`config.mk`:
```
export PLATFORM = ihp-sg13g2
export DESIGN_NAME = debug_dump_sequencer
export DESIGN_NICKNAME = d
export VERILOG_FILES = /design/src/rtl/debug_dump_sequencer_pkg.sv /design/src/rtl/debug_dump_sequencer_word_serializer.sv /design/src/rtl/debug_dump_sequencer.sv
export SDC_FILE = /design/constraint.sdc
export NUM_CORES = 1
export LEC_CHECK = 0
export BUFFER_PORTS_ARGS = -buffer_cell sg13g2_buf_2
export CORE_MARGIN = 20
export CORE_UTILIZATION = 30
export DETAILED_ROUTE_END_ITERATION = 8
export PLACE_DENSITY = 0.55
export SYNTH_ARGS = -nofsm -noshare
export SYNTH_HDL_FRONTEND = slang
export SYNTH_SLANG_ARGS = --single-unit
```
`constraint.sdc`:
```
create_clock -name clk -period 4 [get_ports clk]
set_input_delay 0.8 -clock clk [delete_from_list [all_inputs] [get_ports clk]]
set_output_delay 0.8 -clock clk [all_outputs]
set_load 0.01 [all_outputs]
```
`src/rtl/debug_dump_sequencer_pkg.sv`:
```
// Shared definitions for the debug dump sequencer: FSM states, default header
// bytes and the expected frame length.
package dbg_pkg;

    typedef enum logic [3:0] {
        S_IDLE,
        S_HDR,
        S_PC,
        S_DM_RD,
        S_DM_TX,
        S_RB_RD,
        S_RB_TX,
        S_CLK,
        S_CSUM,
        S_FIN
    } state_t;

    localparam logic [7:0] HDR_FULL_DEFAULT  = 8'hA5;
    localparam logic [7:0] HDR_SHORT_DEFAULT = 8'h5A;

    function automatic int unsigned frame_bytes(input int unsigned dw,
                                                input int unsigned dm,
                                                input int unsigned rb,
                                                input logic        short_frame);
        return short_frame ? 2 + 2 * (dw / 8) : 2 + (dw / 8) * (2 + dm + rb);
    endfunction

endpackage

```
`src/rtl/debug_dump_sequencer_word_serializer.sv`:
```
// Sends one word (or a single byte) LSB first over a tx_start/tx_done byte
// handshake; o_word_done is high in the cycle the last byte's tx_done arrives.
module word_serializer #(
    parameter int unsigned DATA_WIDTH = 32
) (
    input  logic                  clk,
    input  logic                  reset,
    input  logic                  i_load,
    input  logic                  i_single,
    input  logic [DATA_WIDTH-1:0] i_word,
    input  logic                  i_tx_done,
    output logic [7:0]            o_tx_data,
    output logic                  o_tx_start,
    output logic                  o_word_done,
    output logic                  o_active
);

    localparam int unsigned NBYTES = DATA_WIDTH / 8;
    localparam int unsigned IW     = (NBYTES > 1) ? $clog2(NBYTES) : 1;

    logic [DATA_WIDTH-1:0] r_shift;
    logic [IW-1:0]         r_idx;
    logic [IW-1:0]         r_last;
    logic                  r_active;
    logic                  r_tx_start;
    logic [7:0]            r_tx_data;
    logic                  w_last_done;

    assign w_last_done = r_active && i_tx_done && (r_idx == r_last);
    assign o_word_done = w_last_done;
    assign o_tx_data   = r_tx_data;
    assign o_tx_start  = r_tx_start;
    assign o_active    = r_active;

    // A load may coincide with the previous word's final tx_done; it takes priority.
    always_ff @(posedge clk or posedge reset) begin
        if (reset) begin
            r_shift    <= '0;
            r_idx      <= '0;
            r_last     <= '0;
            r_active   <= 1'b0;
            r_tx_start <= 1'b0;
            r_tx_data  <= '0;
        end else begin
            r_tx_start <= 1'b0;
            if (i_load) begin
                r_tx_data  <= i_word[7:0];
                r_shift    <= i_word >> 8;
                r_idx      <= '0;
                r_last     <= i_single ? '0 : IW'(NBYTES - 1);
                r_active   <= 1'b1;
                r_tx_start <= 1'b1;
            end else if (r_active && i_tx_done) begin
                if (r_idx == r_last) begin
                    r_active <= 1'b0;
                end else begin
                    r_idx      <= r_idx + 1'b1;
                    r_tx_data  <= r_shift[7:0];
                    r_shift    <= r_shift >> 8;
                    r_tx_start <= 1'b1;
                end
            end
        end
    end

endmodule

```
`src/rtl/debug_dump_sequencer.sv`:
```
// Streams a framed debug snapshot (header, PC, DM, RB, clock count, XOR checksum)
// byte-wise to a UART transmitter on a start request.
module debug_dump_sequencer
    import dbg_pkg::*;
#(
    parameter int unsigned DATA_WIDTH = 32,
    parameter int unsigned DM_DEPTH   = 1024,
    parameter int unsigned RB_REGS    = 32,
    parameter int unsigned RD_LAT     = 1,
    parameter logic [7:0]  HDR_FULL   = HDR_FULL_DEFAULT,
    parameter logic [7:0]  HDR_SHORT  = HDR_SHORT_DEFAULT,
    localparam int unsigned DAW = (DM_DEPTH > 1) ? $clog2(DM_DEPTH) : 1,
    localparam int unsigned RAW = (RB_REGS > 1) ? $clog2(RB_REGS) : 1
) (
    input  logic                  clk,
    input  logic                  reset,
    input  logic                  start,
    input  logic                  short_mode,
    input  logic [DATA_WIDTH-1:0] current_pc,
    input  logic [DATA_WIDTH-1:0] clock_count,
    output logic [DAW-1:0]        dm_addr,
    input  logic [DATA_WIDTH-1:0] dm_data,
    output logic [RAW-1:0]        rb_addr,
    input  logic [DATA_WIDTH-1:0] rb_data,
    output logic [7:0]            tx_data,
    output logic                  tx_start,
    input  logic                  tx_done,
    output logic                  busy,
    output logic                  done
);

    localparam int unsigned LW = $clog2(RD_LAT + 1) + 1;

    state_t                r_state;
    logic [DATA_WIDTH-1:0] r_pc;
    logic [DATA_WIDTH-1:0] r_clk;
    logic                  r_short;
    logic [7:0]            r_csum;
    logic [DAW-1:0]        r_dm_addr;
    logic [RAW-1:0]        r_rb_addr;
    logic [LW-1:0]         r_lat;
    logic                  r_busy;
    logic                  r_done;

    logic                  w_load;
    logic                  w_single;
    logic [DATA_WIDTH-1:0] w_word;
    logic                  w_ws_done;
    logic                  w_ws_active;
    logic                  w_dm_last;
    logic                  w_rb_last;

    assign w_dm_last = (r_dm_addr == DAW'(DM_DEPTH - 1));
    assign w_rb_last = (r_rb_addr == RAW'(RB_REGS - 1));

    // Next word is handed over on the same edge as the previous word's last tx_done.
    always_comb begin
        w_load   = 1'b0;
        w_single = 1'b0;
        w_word   = '0;
        case (r_state)
            S_IDLE: if (start) begin
                w_load   = 1'b1;
                w_single = 1'b1;
                w_word   = DATA_WIDTH'(short_mode ? HDR_SHORT : HDR_FULL);
            end
            S_HDR: if (w_ws_done) begin
                w_load = 1'b1;
                w_word = r_pc;
            end
            S_PC: if (w_ws_done && r_short) begin
                w_load = 1'b1;
                w_word = r_clk;
            end
            S_DM_RD: if (r_lat == LW'(RD_LAT)) begin
                w_load = 1'b1;
                w_word = dm_data;
            end
            S_RB_RD: if (r_lat == LW'(RD_LAT)) begin
                w_load = 1'b1;
                w_word = rb_data;
            end
            S_RB_TX: if (w_ws_done && w_rb_last) begin
                w_load = 1'b1;
                w_word = r_clk;
            end
            S_CLK: if (w_ws_done) begin
                w_load   = 1'b1;
                w_single = 1'b1;
                w_word   = DATA_WIDTH'(r_csum);
            end
            default: ;
        endcase
    end

    word_serializer #(.DATA_WIDTH(DATA_WIDTH)) u_ser (
        .clk         (clk),
        .reset       (reset),
        .i_load      (w_load),
        .i_single    (w_single),
        .i_word      (w_word),
        .i_tx_done   (tx_done),
        .o_tx_data   (tx_data),
        .o_tx_start  (tx_start),
        .o_word_done (w_ws_done),
        .o_active    (w_ws_active)
    );

    always_ff @(posedge clk or posedge reset) begin
        if (reset) begin
            r_state   <= S_IDLE;
            r_pc      <= '0;
            r_clk     <= '0;
            r_short   <= 1'b0;
            r_csum    <= '0;
            r_dm_addr <= '0;
            r_rb_addr <= '0;
            r_lat     <= '0;
            r_busy    <= 1'b0;
            r_done    <= 1'b0;
        end else begin
            r_done <= 1'b0;
            if (tx_start) r_csum <= r_csum ^ tx_data;
            case (r_state)
                S_IDLE: if (start) begin
                    r_busy  <= 1'b1;
                    r_pc    <= current_pc;
                    r_clk   <= clock_count;
                    r_short <= short_mode;
                    r_csum  <= '0;
                    r_state <= S_HDR;
                end
                S_HDR: if (w_ws_done) r_state <= S_PC;
                S_PC: if (w_ws_done) begin
                    r_lat   <= '0;
                    r_state <= r_short ? S_CLK : S_DM_RD;
                end
                S_DM_RD: begin
                    if (r_lat == LW'(RD_LAT)) r_state <= S_DM_TX;
                    else r_lat <= r_lat + 1'b1;
                end
                S_DM_TX: if (w_ws_done) begin
                    r_lat <= '0;
                    if (w_dm_last) begin
                        r_dm_addr <= '0;
                        r_state   <= S_RB_RD;
                    end else begin
                        r_dm_addr <= r_dm_addr + 1'b1;
                        r_state   <= S_DM_RD;
                    end
                end
                S_RB_RD: begin
                    if (r_lat == LW'(RD_LAT)) r_state <= S_RB_TX;
                    else r_lat <= r_lat + 1'b1;
                end
                S_RB_TX: if (w_ws_done) begin
                    r_lat <= '0;
                    if (w_rb_last) begin
                        r_rb_addr <= '0;
                        r_state   <= S_CLK;
                    end else begin
                        r_rb_addr <= r_rb_addr + 1'b1;
                        r_state   <= S_RB_RD;
                    end
                end
                S_CLK: if (w_ws_done) r_state <= S_CSUM;
                S_CSUM: if (w_ws_done) begin
                    r_done  <= 1'b1;
                    r_state <= S_FIN;
                end
                S_FIN: begin
                    r_busy  <= 1'b0;
                    r_state <= S_IDLE;
                end
                default: r_state <= S_IDLE;
            endcase
        end
    end

    assign dm_addr = r_dm_addr;
    assign rb_addr = r_rb_addr;
    assign busy    = r_busy;
    assign done    = r_done;

endmodule
```
# Word level (Yosys, flattened, before mapping)
# Index checks and enable logic that the tools add are counted.
[totals] regBits=142 latch_bits=0 mem_bits_rw=0 romBits=0 input_bits=133 elab_cells=122 mem_count=0
[classes] add_sub_neg=4 multipliers=0 n_div=0 order_cmp=0 eq_ne=25 shift=0 mux=56 bitwise_logic=1 n_reduce_logical=20
[op_table] op="32-bit 2-to-1 mux" n=8
[op_table] op="32-bit case mux with 7 select lines" n=1
[op_table] op="8-bit 2-to-1 mux" n=9
[op_table] op="4-bit 2-to-1 mux" n=9
[op_table] op="4-bit case mux with 9 select lines" n=1
[op_table] op="2-bit != test, second input constant" n=10
[op_table] op="4-bit by 3-bit == test with 1-bit output, second input constant" n=4
[op_table] op="2-bit 2-to-1 mux" n=7
[op_table] op="1-bit 2-to-1 mux" n=13
[op_table] op="2-bit AND reduction" n=6
[op_table] op="10-bit by 1-bit adder with 10-bit output, second input constant" n=1
[op_table] op="10-bit == test, second input constant" n=1
[op_table] op="10-bit 2-to-1 mux" n=1
[op_table] op="9-bit AND reduction" n=1
[op_table] op="4-bit by 2-bit == test with 1-bit output, second input constant" n=2
[op_table] op="4-bit == test, second input constant" n=2
[op_table] op="2-bit nonzero test" n=4
[op_table] op="8-bit XOR" n=1
[op_table] op="3-bit 2-to-1 mux" n=2
[op_table] op="5-bit by 1-bit adder with 5-bit output, second input constant" n=1
[op_table] op="5-bit == test, second input constant" n=1
[op_table] op="5-bit 2-to-1 mux" n=1
[op_table] op="1-bit case mux with 5 select lines" n=1
[op_table] op="2-bit by 1-bit adder with 2-bit output, second input constant" n=2
[op_table] op="11 further kinds" n=17

# Depth between registers and ports, before layout
# Gate-level depths: netlist of run 1.
[depth] ltp_word=7 ltp_mapped=10 depth_no_buf=6

# Modules after synthesis
# Synthesis of run 1 repeated with hierarchy kept, for this count alone.
[unflattened] hier_cells=661 hier_area_um2=12375.4
[modules_own_cells] module="debug_dump_sequencer" n_inst=1 cells_per_inst=468 area_per_inst_um2=9119.4 seq_area_each_um2=4702.9
[modules_own_cells] module="word_serializer" n_inst=1 cells_per_inst=193 area_per_inst_um2=3255.9 seq_area_each_um2=1812.6

# Worst setup path after synthesis of run 1
# No wires, ideal clock.
[synth_path] path_kind="input to register" startpoint="in tx_done" endpoint="reg r_dm_addr[6] (netlist: dm_addr[6])" setup_time_ns=0.123 arrival_ns=1.673 required_ns=3.877 setup_slack_ns=2.204 stages=7 n_path_buf=2 cell_sequence="and2_1 buf_1 o21ai_1 buf_4 nor4_2 nand4_1 xnor2_1"
[synth_between] elab_chain_cells=3
[synth_lines] item="start, declared" line="debug_dump_sequencer.sv:27" text="input logic tx_done,"
[synth_lines] item="1-bit logical AND (2 in a row)" line="debug_dump_sequencer_word_serializer.sv:29" text="assign w_last_done = r_active && i_tx_done && (r_idx == r_last);"
[synth_lines] item="2-bit AND reduction (no source line)"
[synth_lines] item="end signal, assigned" line="debug_dump_sequencer.sv:148" text="r_dm_addr <= r_dm_addr + 1'b1;"
[synth_lines] item="end, declared" line="debug_dump_sequencer.sv:39" text="logic [DAW-1:0] r_dm_addr;"
# No other way between the ends.
# A chain may end at the register's enable or synchronous reset.

# Worst setup path in the final report of run 1
[layout_path] startpoint="reg r_state[0]" endpoint="reg u_ser.r_shift[2]"
[layout_between] elab_chain_cells=5 word_cells_on_any_way=15
[layout_lines] item="start, declared" line="debug_dump_sequencer.sv:34" text="state_t r_state;"
[layout_lines] item="start signal, assigned" line="debug_dump_sequencer.sv:136" text="r_state <= r_short ? S_CLK : S_DM_RD;"
[layout_lines] item="4-bit by 3-bit == test with 1-bit output (tied with other cells)" line="debug_dump_sequencer.sv:61" text="case (r_state)"
[layout_lines] item="2-bit OR reduction (no source line)"
[layout_lines] item="1-bit case mux with 5 select lines" line="debug_dump_sequencer.sv:61"
[layout_lines] item="2-bit by 1-bit != test with 1-bit output (no source line) or 2-bit nonzero test (tied branches)"
[layout_lines] item="2-bit AND reduction (no source line)"
[layout_lines] item="end signal, assigned" line="debug_dump_sequencer_word_serializer.sv:48" text="r_shift <= i_word >> 8;"
[layout_lines] item="end signal, assigned" line="debug_dump_sequencer_word_serializer.sv:59" text="r_shift <= r_shift >> 8;"
[layout_lines] item="end, declared" line="debug_dump_sequencer_word_serializer.sv:21" text="logic [DATA_WIDTH-1:0] r_shift;"
# Several ways; a longest one is shown, not always the timed one.

==> key figures, run 1 <==
Die
  • Row cnt: 53
  • I/O pin cnt: 159
  • DIE WIDTH: 245.5 µm
  • Total die area: 60,250 µm²
  • Area of the core: 41,060 µm²
  • Initial core utilization: 30.84%
  • N_taps: 0
  • Die H: 245.5 µm

Clocking
  • Cts bufs inserted: 49
  • Clk slew on worst S/H paths: 0.02 ns
  • # H-tree levels: 5
  • Post-CTS Setup Bufs: 0
  • Clock Sinks: 133
  • CTS max path bufs: 3
  • Cts repair resizes: 0
  • CTS Hold Buffers Added: 0
  • CTS root buf: buf_8
  • Worst skew pair latency: 0.37 ns
  • TritonCTS clock tree: done

Synth
  • Cell area after synthesis: 12,660 µm²
  • Synthesized flop and latch total: 133
  • Synth top area share: 51.45%
  • Sequential share of the synthesized area: 51.45%
  • Cell variety after synth: 33
  • Post-Syn Area per Cell: 17.16 µm²
  • Synth Net Count: 871
  • Largest area contributor in the netlist: dfrbpq_1
  • Top cells by area, synth: dfrbpq_1 (51%), mux2_1 (7.5%), nand3_1 (5.9%)
  • Warnings, synthesis: 1
  • Syn Inst Count: 738

Job
  • Max_cap viols: 0

Setup path
  • Critical-path top delay cell: nor2b_1
  • WP data required: 4.24 ns
  • CP Launch Type: flip-flop
  • Crit path max-delay family: simple AND/OR/NAND/NOR gates
  • CP Capture Type: flip-flop
  • Top cell by count, worst path: buf_1
  • Critical Path AT: 2.22 ns
  • R2r setup slk: 2.01 ns
  • Crit-path max FO: 8
  • Slowest stage delay, CP: 0.38 ns
  • Buf/Inv on CP: 3
  • Critical path type: reg2reg
  • CP cell instances: buf_1 -> nor2b_1 -> nand3_1 -> nor2_2 -> buf_1 -> buf_1 -> a221oi_1 -> a22oi_1

Route
  • Via/cell ratio: 6.139
  • Routed wl Metal3: 15,930 µm
  • Drt drc: 0
  • Metal2 wire length: 15,190 µm
  • Drt first pass iters: 4
  • Metal4 wire length: 591 µm
  • Via count: 5,973
  • DR iter-0 viols: 262
  • Final antenna-violating net count: 0
  • Post-Route WL: 31,730 µm
  • Routed WL per cell: 32.61 µm

GRT
  • First-pass GRT wire length: 47,350 µm
  • Vias in the first global route: 6,500
  • All-layer global routing usage: 7.000%
  • Largest net degree at the start of global routing: 17
  • Initial antenna violation count: 0
  • Grt ovf: 0

Timing
  • Final setup fails: 0
  • Tcrit/Tclk final: 49.72%
  • F_max: 502.8 MHz
  • Final Max Slew Viols: 0
  • Relative slew slack: 80.93%
  • RSZ-0062 raised after global routing: no
  • Max-fanout violation count: 1
  • Final Hold Fails: 0
  • Fin crit period: 1.989 ns
  • Final WS setup: 2.011 ns
  • Final TNS setup: 0 ns
  • Worst clock skew: 0.009546 ns
  • Worst slew pin tran: 0.4781 ns

Placed design
  • Worst slack, placed: 1.744 ns
  • GP Congestion: 0.5704
  • Port bufs: 158
  • Detailed placement HPWL: 25,600 µm

Cells and area
  • Fill count: 2,576
  • Share of cells above drive strength 1: 22.30%
  • Most frequent cells in the layout: buf_2 (158), dfrbpq_1 (133), buf_1 (90), nand3_1 (83), inv_1 (70)
  • Layout overhead on the synthesized area: 23.44%
  • Layout Nets: 1,103
  • Antenna cells: 0
  • Most common cell after layout, fill and taps aside: buf_2

Pwr
  • Leak pwr: 1.691 µW
  • Power per cell area: 398.9 nW/µm²
  • Worst VDD drop: 4.696 mV

Worst hold path
  • Worst min path class: reg2reg

Status
  • Failing checks: max-fanout violations
  • Status: finished, violations left
==> logic make-up after synthesis <==
| family | synth area share (%) |
|---|---|
| AND/OR/NAND/NOR | 18.51 |
| AO/OA/AOI/OAI | 11.71 |
| flip-flops | 51.45 |
| buffers and inverters | 8.009 |
| multiplexers | 7.451 |
| XOR/XNOR | 2.866 |
==> metal layers <==
layer | share of wire, % | track usage [%]
Metal5 | 0.060 | 0
Metal4 | 1.9 | 0
Metal3 | 50 | 12.56
Metal2 | 48 | 15.71
==> Yosys cell counts <==
cell type,number
and3_2,1
or3_1,2
dfrbpq_1,133
nor2_2,3
buf_1,38
xnor2_1,19
xor2_1,6
nor3_1,24
inv_4,1
a22oi_1,34
and3_1,4
buf_4,7
nor2b_1,7
a21o_1,1
buf_8,5
a21oi_1,39
mux2_1,52
and4_1,9
a221oi_1,29
inv_1,65
nand2_1,66
nor4_1,16
nor3_2,2
and2_1,8
buf_2,17
nand3b_1,2
nor4_2,3
or2_1,2
o21ai_1,36
nor2_1,18
nand3_1,83
nand2b_1,3
nand4_1,3
==> path summary, 6_finish.rpt <==
kind,from,endpoint,depth (start not counted)
max in group asynchronous,reset,rb_addr[1]$_DFFE_PP0P_,6
min in group asynchronous,reset,dm_addr[5]$_DFFE_PP0P_,2
setup reg to reg,r_state[0]$_DFFE_PP0P_,u_ser.r_shift[2]$_DFFE_PP0P_,8
setup / recovery,r_state[0]$_DFFE_PP0P_,u_ser.r_shift[2]$_DFFE_PP0P_,8
hold / removal,r_lat[1]$_DFFE_PP0P_,r_lat[1]$_DFFE_PP0P_,2
hold reg to reg,r_lat[1]$_DFFE_PP0P_,r_lat[1]$_DFFE_PP0P_,2
==> where the power goes <==
group / switching, µW / total (µW) / internal, µW
clock: 495 / 1680 / 1190
combinational: 995 / 1720 / 722
sequential: 190 / 2830 / 2640
total: 1680 / 6240 / 4550
==> area by class of cell <==
| class | instances | area (µm²) | area share [%] |
|---|---|---|---|
| timing repair buffer | 248 | 2087 | 13.35 |
| sequential | 133 | 6516 | 41.68 |
| clock inverter | 5 | 27.22 | 0.1741 |
| inverter | 66 | 364.7 | 2.333 |
| multi-input combinational | 472 | 5135 | 32.85 |
| clock buffer | 49 | 1504 | 9.622 |
==> per-stage QoR <==
stage	util (%)	power, µW	hold slack [ns]	instance area, µm²	instances
after floorplan	-	4104	0.2557	12660	738
after global placement	34.34	4562	0.2828	14100	919
after detailed placement	34.34	4571	0.2794	14100	919
after CTS	38.07	6269	0.2888	15630	973
after global routing	38.07	6571	0.3072	15630	973
final	38.07	6235	0.2870	15630	973
==> worst register-to-register path: cells and delay by family (launching register included) <==
| family | cells | stage delay (ns) |
|---|---|---|
| AND/OR/NAND/NOR | 3 | 0.72 |
| buffers and inverters | 3 | 0.64 |
| flip-flops | 1 | 0.26 |
| AO/OA/AOI/OAI | 2 | 0.25 |
==> flip-flops by register name, summed over array words and instances, names as in the netlist <==
name              cells
r_clk                32
r_pc                 32
u_ser.r_shift        24
dm_addr              10
r_csum                8
u_ser.o_tx_data       8
rb_addr               5
r_state               4
r_lat                 2
u_ser.r_idx           2
busy                  1
done                  1
r_short               1
u_ser.o_active        1
u_ser.o_tx_start      1
u_ser.r_last          1
No activity file was read; power rests on OpenSTA's default activity.
==> inputs of run 2 (changes only) <==
- ABC_AREA: unset -> 1
- clock period: 4 -> 1.9 ns (I/O delays scaled with it)
==> run 2 against run 1 <==
  * The run still ends with max-fanout violations unresolved
  * Setup slack got worse by 1.8 ns
  * Clock skew is 0.0028 ns lower
  * Utilization grew 1.0 points
  * Hold slack lost 0.099 ns
  * Routed wire length is 6.6% lower
  * Die area down 2.3%
  * Synthesized area decreased by 2.8%
  * Critical endpoint is now u_ser.r_shift[7]$_DFFE_PP0P_
  * Register-to-register slack worse by 1.8 ns
  * Sequential share of layout area increased by 0.26 points
==> key figures, run 2 <==
Status
  • Status: finished, violations left
  • Failing checks: max-fanout violations

Setup path
  • Critical Path AT: 1.90 ns (-0.32 ns)
  • CP Launch Type: flip-flop
  • Buf/Inv on CP: 3 (unchanged)
  • Top cell by count, worst path: nand2_1
  • Slowest stage delay, CP: 0.22 ns (-0.16 ns)
  • Critical path type: reg2reg
  • Crit-path max FO: 7 (-1)
  • Path depth of the worst reg2reg path: 11 (+3)
  • Critical-path top delay cell: buf_1
  • WP data required: 2.15 ns (-2.09 ns)
  • CP cell instances: nor2_2 -> inv_2 -> nor2_1 -> buf_1 -> buf_1 -> a22oi_1 -> o21ai_1 -> nor2_1 -> nand2_1 -> nand2_1 -> nand2_1
  • Worst path depth: 11 (+3)
  • Crit path max-delay family: simple AND/OR/NAND/NOR gates
  • CP Capture Type: flip-flop

Cells and area
  • Finished layout cell area: 15,530 µm² (-0.63%)
  • Most common cell after layout, fill and taps aside: buf_2
  • Layout overhead on the synthesized area: 26.15%
  • Biggest regs: r_clk x32, r_pc x32, u_ser.r_shift x24
  • Layout Nets: 1,142 (+3.5%)
  • Antenna cells: 0 (unchanged)
  • Share of cells above drive strength 1: 23.12% (+0.82 points)
  • Fill count: 2,511 (-2.5%)
  • Most frequent cells in the layout: buf_2 (164), nand2_1 (151), dfrbpq_1 (133), nor2_1 (81), buf_1 (80)

Route
  • Via/cell ratio: 5.692 (-7.3%)
  • Drt first pass iters: 5 (+1)
  • Drt drc: 0 (unchanged)
  • DR iter-0 viols: 200 (-24%)
  • Routed WL per cell: 29.29 µm (-10%)
  • Via count: 5,760 (-3.6%)
  • Post-Route WL: 29,650 µm (-6.6%)
  • Final antenna-violating net count: 0 (unchanged)

Timing
  • RSZ-0062 raised after global routing: no
  • Final setup fails: 0 (unchanged)
  • Final TNS setup: 0 ns (unchanged)
  • Relative slew slack: 85.68% (+4.8 points)
  • Worst clock skew: 0.006751 ns (-0.002795 ns)
  • Tcrit/Tclk final: 86.70% (+37 points)
  • F_max: 607.1 MHz (+21%)
  • Final Hold Fails: 0 (unchanged)
  • Fin crit period: 1.647 ns (-0.3415 ns)
  • Max-fanout violation count: 1 (unchanged)
  • Final Max Slew Viols: 0 (unchanged)
  • Final WS setup: 0.2528 ns (-1.759 ns)
  • Worst slew pin tran: 0.3590 ns (-0.1191 ns)

Synth
  • Most used DFF post-synth: dfrbpq_1
  • Top cells by area, synth: dfrbpq_1 (53%), nand2_1 (8.9%), mux2_1 (7.8%)
  • Cell variety after synth: 31 (-6.1%)
  • Synthesized flop and latch total: 133 (unchanged)
  • Commonest cells post-synth: nand2_1 (151), dfrbpq_1 (133), nor2_1 (81)
  • Warnings, synthesis: 1 (unchanged)
  • Synth top area share: 52.91% (+1.5 points)
  • Synth Net Count: 888 (+2.0%)
  • Post-Syn Area per Cell: 16.31 µm² (-5.0%)
  • Largest area contributor in the netlist: dfrbpq_1
  • Cell area after synthesis: 12,310 µm² (-2.8%)
  • Syn Inst Count: 755 (+2.3%)
  • Sequential share of the synthesized area: 52.91% (+1.5 points)
  • Count leader, synth: nand2_1

Die
  • Area of the core: 39,720 µm² (-3.3%)
  • DIE WIDTH: 242.6 µm (-1.2%)
  • N_taps: 0 (unchanged)
  • I/O pin cnt: 159 (unchanged)
  • Total die area: 58,850 µm² (-2.3%)
  • Die H: 242.6 µm (-1.2%)
  • Row cnt: 52 (-1.9%)
  • Initial core utilization: 31.00% (+0.16 points)

Worst hold path
  • Worst min path class: in2reg
  • Hold depth: 3 (+1)

GRT
  • Vias in the first global route: 6,228 (-4.2%)
  • First-pass GRT wire length: 44,010 µm (-7.1%)
  • All-layer global routing usage: 6.746% (-0.25 points)
  • Largest net degree at the start of global routing: 17 (unchanged)
  • Initial antenna violation count: 0 (unchanged)
  • Grt ovf: 0 (unchanged)

Clocking
  • Clk slew on worst S/H paths: 0.03 ns (about the same)
  • Worst skew pair latency: 0.37 ns (about the same)
  • CTS max path bufs: 3 (unchanged)
  • Cts repair resizes: 0 (unchanged)
  • Cts bufs inserted: 49 (unchanged)
  • # H-tree levels: 5 (unchanged)
  • Post-CTS Setup Bufs: 0 (unchanged)
  • Clock Sinks: 133 (unchanged)
  • TritonCTS clock tree: done
  • CTS Hold Buffers Added: 0 (unchanged)
  • CTS root buf: buf_8

Placed design
  • Port bufs: 158 (unchanged)
  • GP Congestion: 0.5485 (-3.8%)
  • Area after DPL: 14,000 µm² (-0.69%)
  • Worst slack, placed: 0.1514 ns (-1.592 ns)
  • Detailed placement HPWL: 24,190 µm (-5.5%)

Pwr
  • Pwr Total: 12,200 µW (+96%)
  • Power per cell area: 785.6 nW/µm² (+97%)
  • Worst VDD drop: 18.86 mV (+300%)
  • Leak pwr: 1.607 µW (-5.0%)

Job
  • Max_cap viols: 0 (unchanged)
==> run 2: cell types whose count changed in the layout (fill, tap and decap cells not counted), moves of 10 or more <==
cell      delta
nor3_1      -20
a221oi_1    -21
o21ai_1     -14
nand2_1     +85
nor2b_1     +17
buf_1       -10
nand3_1     -14
inv_1       -16
nor2_1      +63
nor4_1      -13
==> run 2: logic make-up (layout without fill, tap and decap cells) <==
logic type / count (synthesis) / count (layout) / synth area share (%)
compound gates: 98 / 98 / 8.067
xor+xnor: 21 / 21 / 2.476
buf+inv: 94 / 351 / 5.482
flops: 133 / 133 / 52.91
mux: 53 / 53 / 7.810
simple gates: 356 / 356 / 23.25
==> run 2: worst paths after layout <==
path	endpoint	start	slack [ns]
worst max register to register	u_ser.r_shift[7]$_DFFE_PP0P_	r_state[2]$_DFFE_PP0P_	0.25
min in group asynchronous	r_pc[16]$_DFFE_PP0P_	reset	0.41
worst min register to register	r_lat[1]$_DFFE_PP0P_	r_lat[1]$_DFFE_PP0P_	0.27
worst max-delay path	u_ser.r_shift[7]$_DFFE_PP0P_	r_state[2]$_DFFE_PP0P_	0.25
worst min-delay path	r_clk[21]$_DFFE_PP0P_	clock_count[21]	0.19
max in group asynchronous	r_clk[31]$_DFFE_PP0P_	reset	1.05
==> run 2: cell type report <==
class	count	area, µm²	share of cell area [%]
flip-flops and latches	133	6516	41.94
clock buffers	49	1504	9.682
inverters	53	295.7	1.904
clock inverters	5	27.22	0.1752
repair buffers	244	2068	13.31
multi-input cells	528	5124	32.98
==> run 2: worst reg2reg max path, delay by kind of cell, from the launching register on <==
| family | cells | stage delay, ns |
|---|---|---|
| AO/OA/AOI/OAI | 2 | 0.31 |
| AND/OR/NAND/NOR | 6 | 0.56 |
| buffers and inverters | 3 | 0.45 |
| flip-flops | 1 | 0.21 |
==> run 2: power by group <==
part           total [µW]  switching [µW]  internal [µW]
logic                2930            1660           1280
clock network        3530            1030           2500
registers            5740             404           5330
total               12200            3090           9110
==> run 2: per-stage QoR <==
stage,std cells,utilization (%),hold WS (ns)
final,1012,39.11,0.1881
after global routing,1012,39.11,0.1683
after CTS,1012,39.11,0.1667
after detailed placement,958,35.25,0.2684
after global placement,958,35.25,0.2684
after floorplan,755,-,0.2577
==> run 2: layer usage <==
layer | wire length [µm] | vias up | part of all wire, % | global-route usage [%]
Metal5 | 0 | - | 0 | 0
Metal4 | 389 | 0 | 1.3 | 0.007419
Metal3 | 13450 | 75 | 45 | 11.16
Metal2 | 15800 | 2564 | 53 | 16.35
Metal1 | - | 3121 | - | -
==> inputs of run 3 (changes only) <==
- CELL_PAD_IN_SITES_DETAIL_PLACEMENT: unset -> 1
- CELL_PAD_IN_SITES_GLOBAL_PLACEMENT: unset -> 1
- PLACE_DENSITY: 0.55 -> 0.66
==> run 3 against run 2 <==
  * The flow still finishes with violations (max-fanout violations)
  * Final cell count grew 0.49%
  * Via count shrank 0.19%
  * Setup slack lost 0.011 ns
  * Combinational power grew 2%
  * Total power grew 0.44%
  * Clock power is essentially flat
  * First-iteration DRC count grew 18%
  * Sequential power is essentially flat
  * Hold slack lost 0.0013 ns
  * Global-route usage grew 0.34 points
  * Clock skew grew 0.019 ns
  * Critical path depth grew 1
  * Largest cell class unchanged
  * Largest power group unchanged
  * Highest routed layer unchanged
==> key figures, run 3 (same netlist as run 2, synthesis figures left out) <==
Status
  • Status: finished, violations left
  • Failing checks: max-fanout violations

Placed design
  • Port bufs: 158 (unchanged)
  • GP Congestion: 0.5261 (-4.1%)
  • Worst slack, placed: 0.09114 ns (-0.06029 ns)
  • Detailed placement HPWL: 25,220 µm (+4.2%)
  • Area after DPL: 14,040 µm² (+0.27%)

Cells and area
  • Layout overhead on the synthesized area: 26.52%
  • Antenna cells: 0 (unchanged)
  • Finished layout cell area: 15,580 µm² (+0.29%)
  • Share of cells above drive strength 1: 23.40% (+0.28 points)
  • Biggest regs: r_clk x32, r_pc x32, u_ser.r_shift x24
  • Layout Nets: 1,147 (+0.44%)
  • Most common cell after layout, fill and taps aside: buf_2
  • Most frequent cells in the layout: buf_2 (167), nand2_1 (151), dfrbpq_1 (133), buf_1 (82), nor2_1 (80)
  • Fill count: 2,830 (+13%)

Clocking
  • # H-tree levels: 5 (unchanged)
  • Clock Sinks: 133 (unchanged)
  • Clk slew on worst S/H paths: 0.02 ns (about the same)
  • CTS root buf: buf_8
  • CTS Hold Buffers Added: 0 (unchanged)
  • Cts repair resizes: 0 (unchanged)
  • Cts bufs inserted: 49 (unchanged)
  • TritonCTS clock tree: done
  • CTS max path bufs: 3 (unchanged)
  • Post-CTS Setup Bufs: 0 (unchanged)
  • Worst skew pair latency: 0.38 ns (about the same)

Job
  • Max_cap viols: 0 (unchanged)

Timing
  • Fin crit period: 1.658 ns (+0.01119 ns)
  • Final setup fails: 0 (unchanged)
  • Worst clock skew: 0.02579 ns (+0.01904 ns)
  • RSZ-0062 raised after global routing: no
  • Final TNS setup: 0 ns (unchanged)
  • Relative slew slack: 89.31% (+3.6 points)
  • Tcrit/Tclk final: 87.28% (+0.59 points)
  • Worst slew pin tran: 0.2680 ns (-0.09097 ns)
  • F_max: 603.0 MHz (-0.67%)
  • Final Max Slew Viols: 0 (unchanged)
  • Max-fanout violation count: 1 (unchanged)
  • Final Hold Fails: 0 (unchanged)
  • Final WS setup: 0.2416 ns (-0.01119 ns)

Route
  • Via/cell ratio: 5.653 (-0.68%)
  • Via count: 5,749 (-0.19%)
  • Post-Route WL: 30,950 µm (+4.4%)
  • Final antenna-violating net count: 0 (unchanged)
  • Drt drc: 0 (unchanged)
  • Routed WL per cell: 30.43 µm (+3.9%)
  • DR iter-0 viols: 235 (+18%)
  • Drt first pass iters: 4 (-1)

Setup path
  • CP Launch Type: flip-flop
  • FF-to-FF Start: r_state[1]$_DFFE_PP0P_
  • Critical Path AT: 1.89 ns (about the same)
  • CP Capture Type: flip-flop
  • WP data required: 2.14 ns (about the same)
  • Worst R2R End: u_ser.r_shift[3]$_DFFE_PP0P_
  • Path depth of the worst reg2reg path: 12 (+1)
  • Crit-path max FO: 8 (+1)
  • R2r setup slk: 0.24 ns (about the same)
  • Critical path type: reg2reg

Die
  • Row cnt: 52 (unchanged)
  • N_taps: 0 (unchanged)
  • DIE WIDTH: 242.6 µm (unchanged)
  • Initial core utilization: 31.00% (unchanged)
  • Total die area: 58,850 µm² (unchanged)
  • I/O pin cnt: 159 (unchanged)
  • Area of the core: 39,720 µm² (unchanged)
  • Die H: 242.6 µm (unchanged)

Worst hold path
  • Hold Startpoint: clock_count[21]
  • Hold depth: 3 (unchanged)
  • Worst min path class: in2reg
  • Worst Hold Path EP: r_clk[21]$_DFFE_PP0P_

Pwr
  • Worst VDD drop: 14.89 mV (-21%)
  • Leak pwr: 1.515 µW (-5.8%)
  • Power per cell area: 786.8 nW/µm² (+0.15%)

GRT
  • Initial antenna violation count: 0 (unchanged)
  • Largest net degree at the start of global routing: 17 (unchanged)
  • Grt ovf: 0 (unchanged)
  • First-pass GRT wire length: 46,640 µm (+6.0%)
  • Vias in the first global route: 6,424 (+3.1%)
  • All-layer global routing usage: 7.088% (+0.34 points)
run 3: cell types whose count changed in the layout (fill, tap and decap cells not counted):
cell,before,now
buf_2,164,167
buf_1,80,82
nor2_1,81,80
nor2_2,7,8
run 3: worst max-delay path by stage:
stage | cells after the start | end | from | slack, ns
detailed placement | 11 | u_ser.r_shift[2]$_DFFE_PP0P_ | r_state[2]$_DFFE_PP0P_ | 0.09
CTS | 11 | u_ser.r_shift[2]$_DFFE_PP0P_ | r_state[2]$_DFFE_PP0P_ | 0.07
global route | 10 | u_ser.r_shift[3]$_DFFE_PP0P_ | rb_addr[0]$_DFFE_PP0P_ | 0.003
global placement | 11 | u_ser.r_shift[2]$_DFFE_PP0P_ | r_state[2]$_DFFE_PP0P_ | 0.11
floorplan | 1 | busy$_DFFE_PP0P_ | reset | 0.15
finish | 12 | u_ser.r_shift[3]$_DFFE_PP0P_ | r_state[1]$_DFFE_PP0P_ | 0.24
run 3: metrics by stage:
stage / util (%) / hold slack [ns] / instances / total power [µW]
floorplan: - / 0.2577 / 755 / 7829
global placement: 35.35 / 0.2670 / 963 / 8714
detailed placement: 35.35 / 0.2799 / 963 / 8790
CTS: 39.21 / 0.1613 / 1017 / 12370
global route: 39.22 / 0.1092 / 1017 / 12950
finish: 39.22 / 0.1868 / 1017 / 12260
run 3: worst max-delay path, cell delays in order, from the launching register on:
cell and delay [ns]:
dfrbpq_1 0.22, inv_2 0.06, nor2_2 0.09, inv_1 0.07, nor2_2 0.06, nand2_1 0.12, a21oi_2 0.19, nor2_2 0.10
and2_1 0.14, nand2_2 0.09, buf_1 0.21, nand2_1 0.10, nand2_1 0.05
run 3: layout make-up:
type                            instances  area (µm²)  area share (%)
Multi-Input combinational cell        528        5127           32.91
Sequential cell                       133        6516           41.82
Timing Repair Buffer                  249        2110           13.54
Inverter                               53       295.7           1.898
Clock inverter                          5       27.22          0.1747
Clock buffer                           49        1504           9.654
run 3: layer usage:
metal,track usage (%),routed length [µm],vias to the layer above
Metal4,0,296,0
Metal5,0,0,-
Metal3,11.36,13680,34
Metal2,17.65,16980,2582
Metal1,-,-,3133
run 3: where the power goes:
group	internal, µW	switching (µW)
Combinational	1300	1690
Clock	2500	1030
Sequential	5330	405
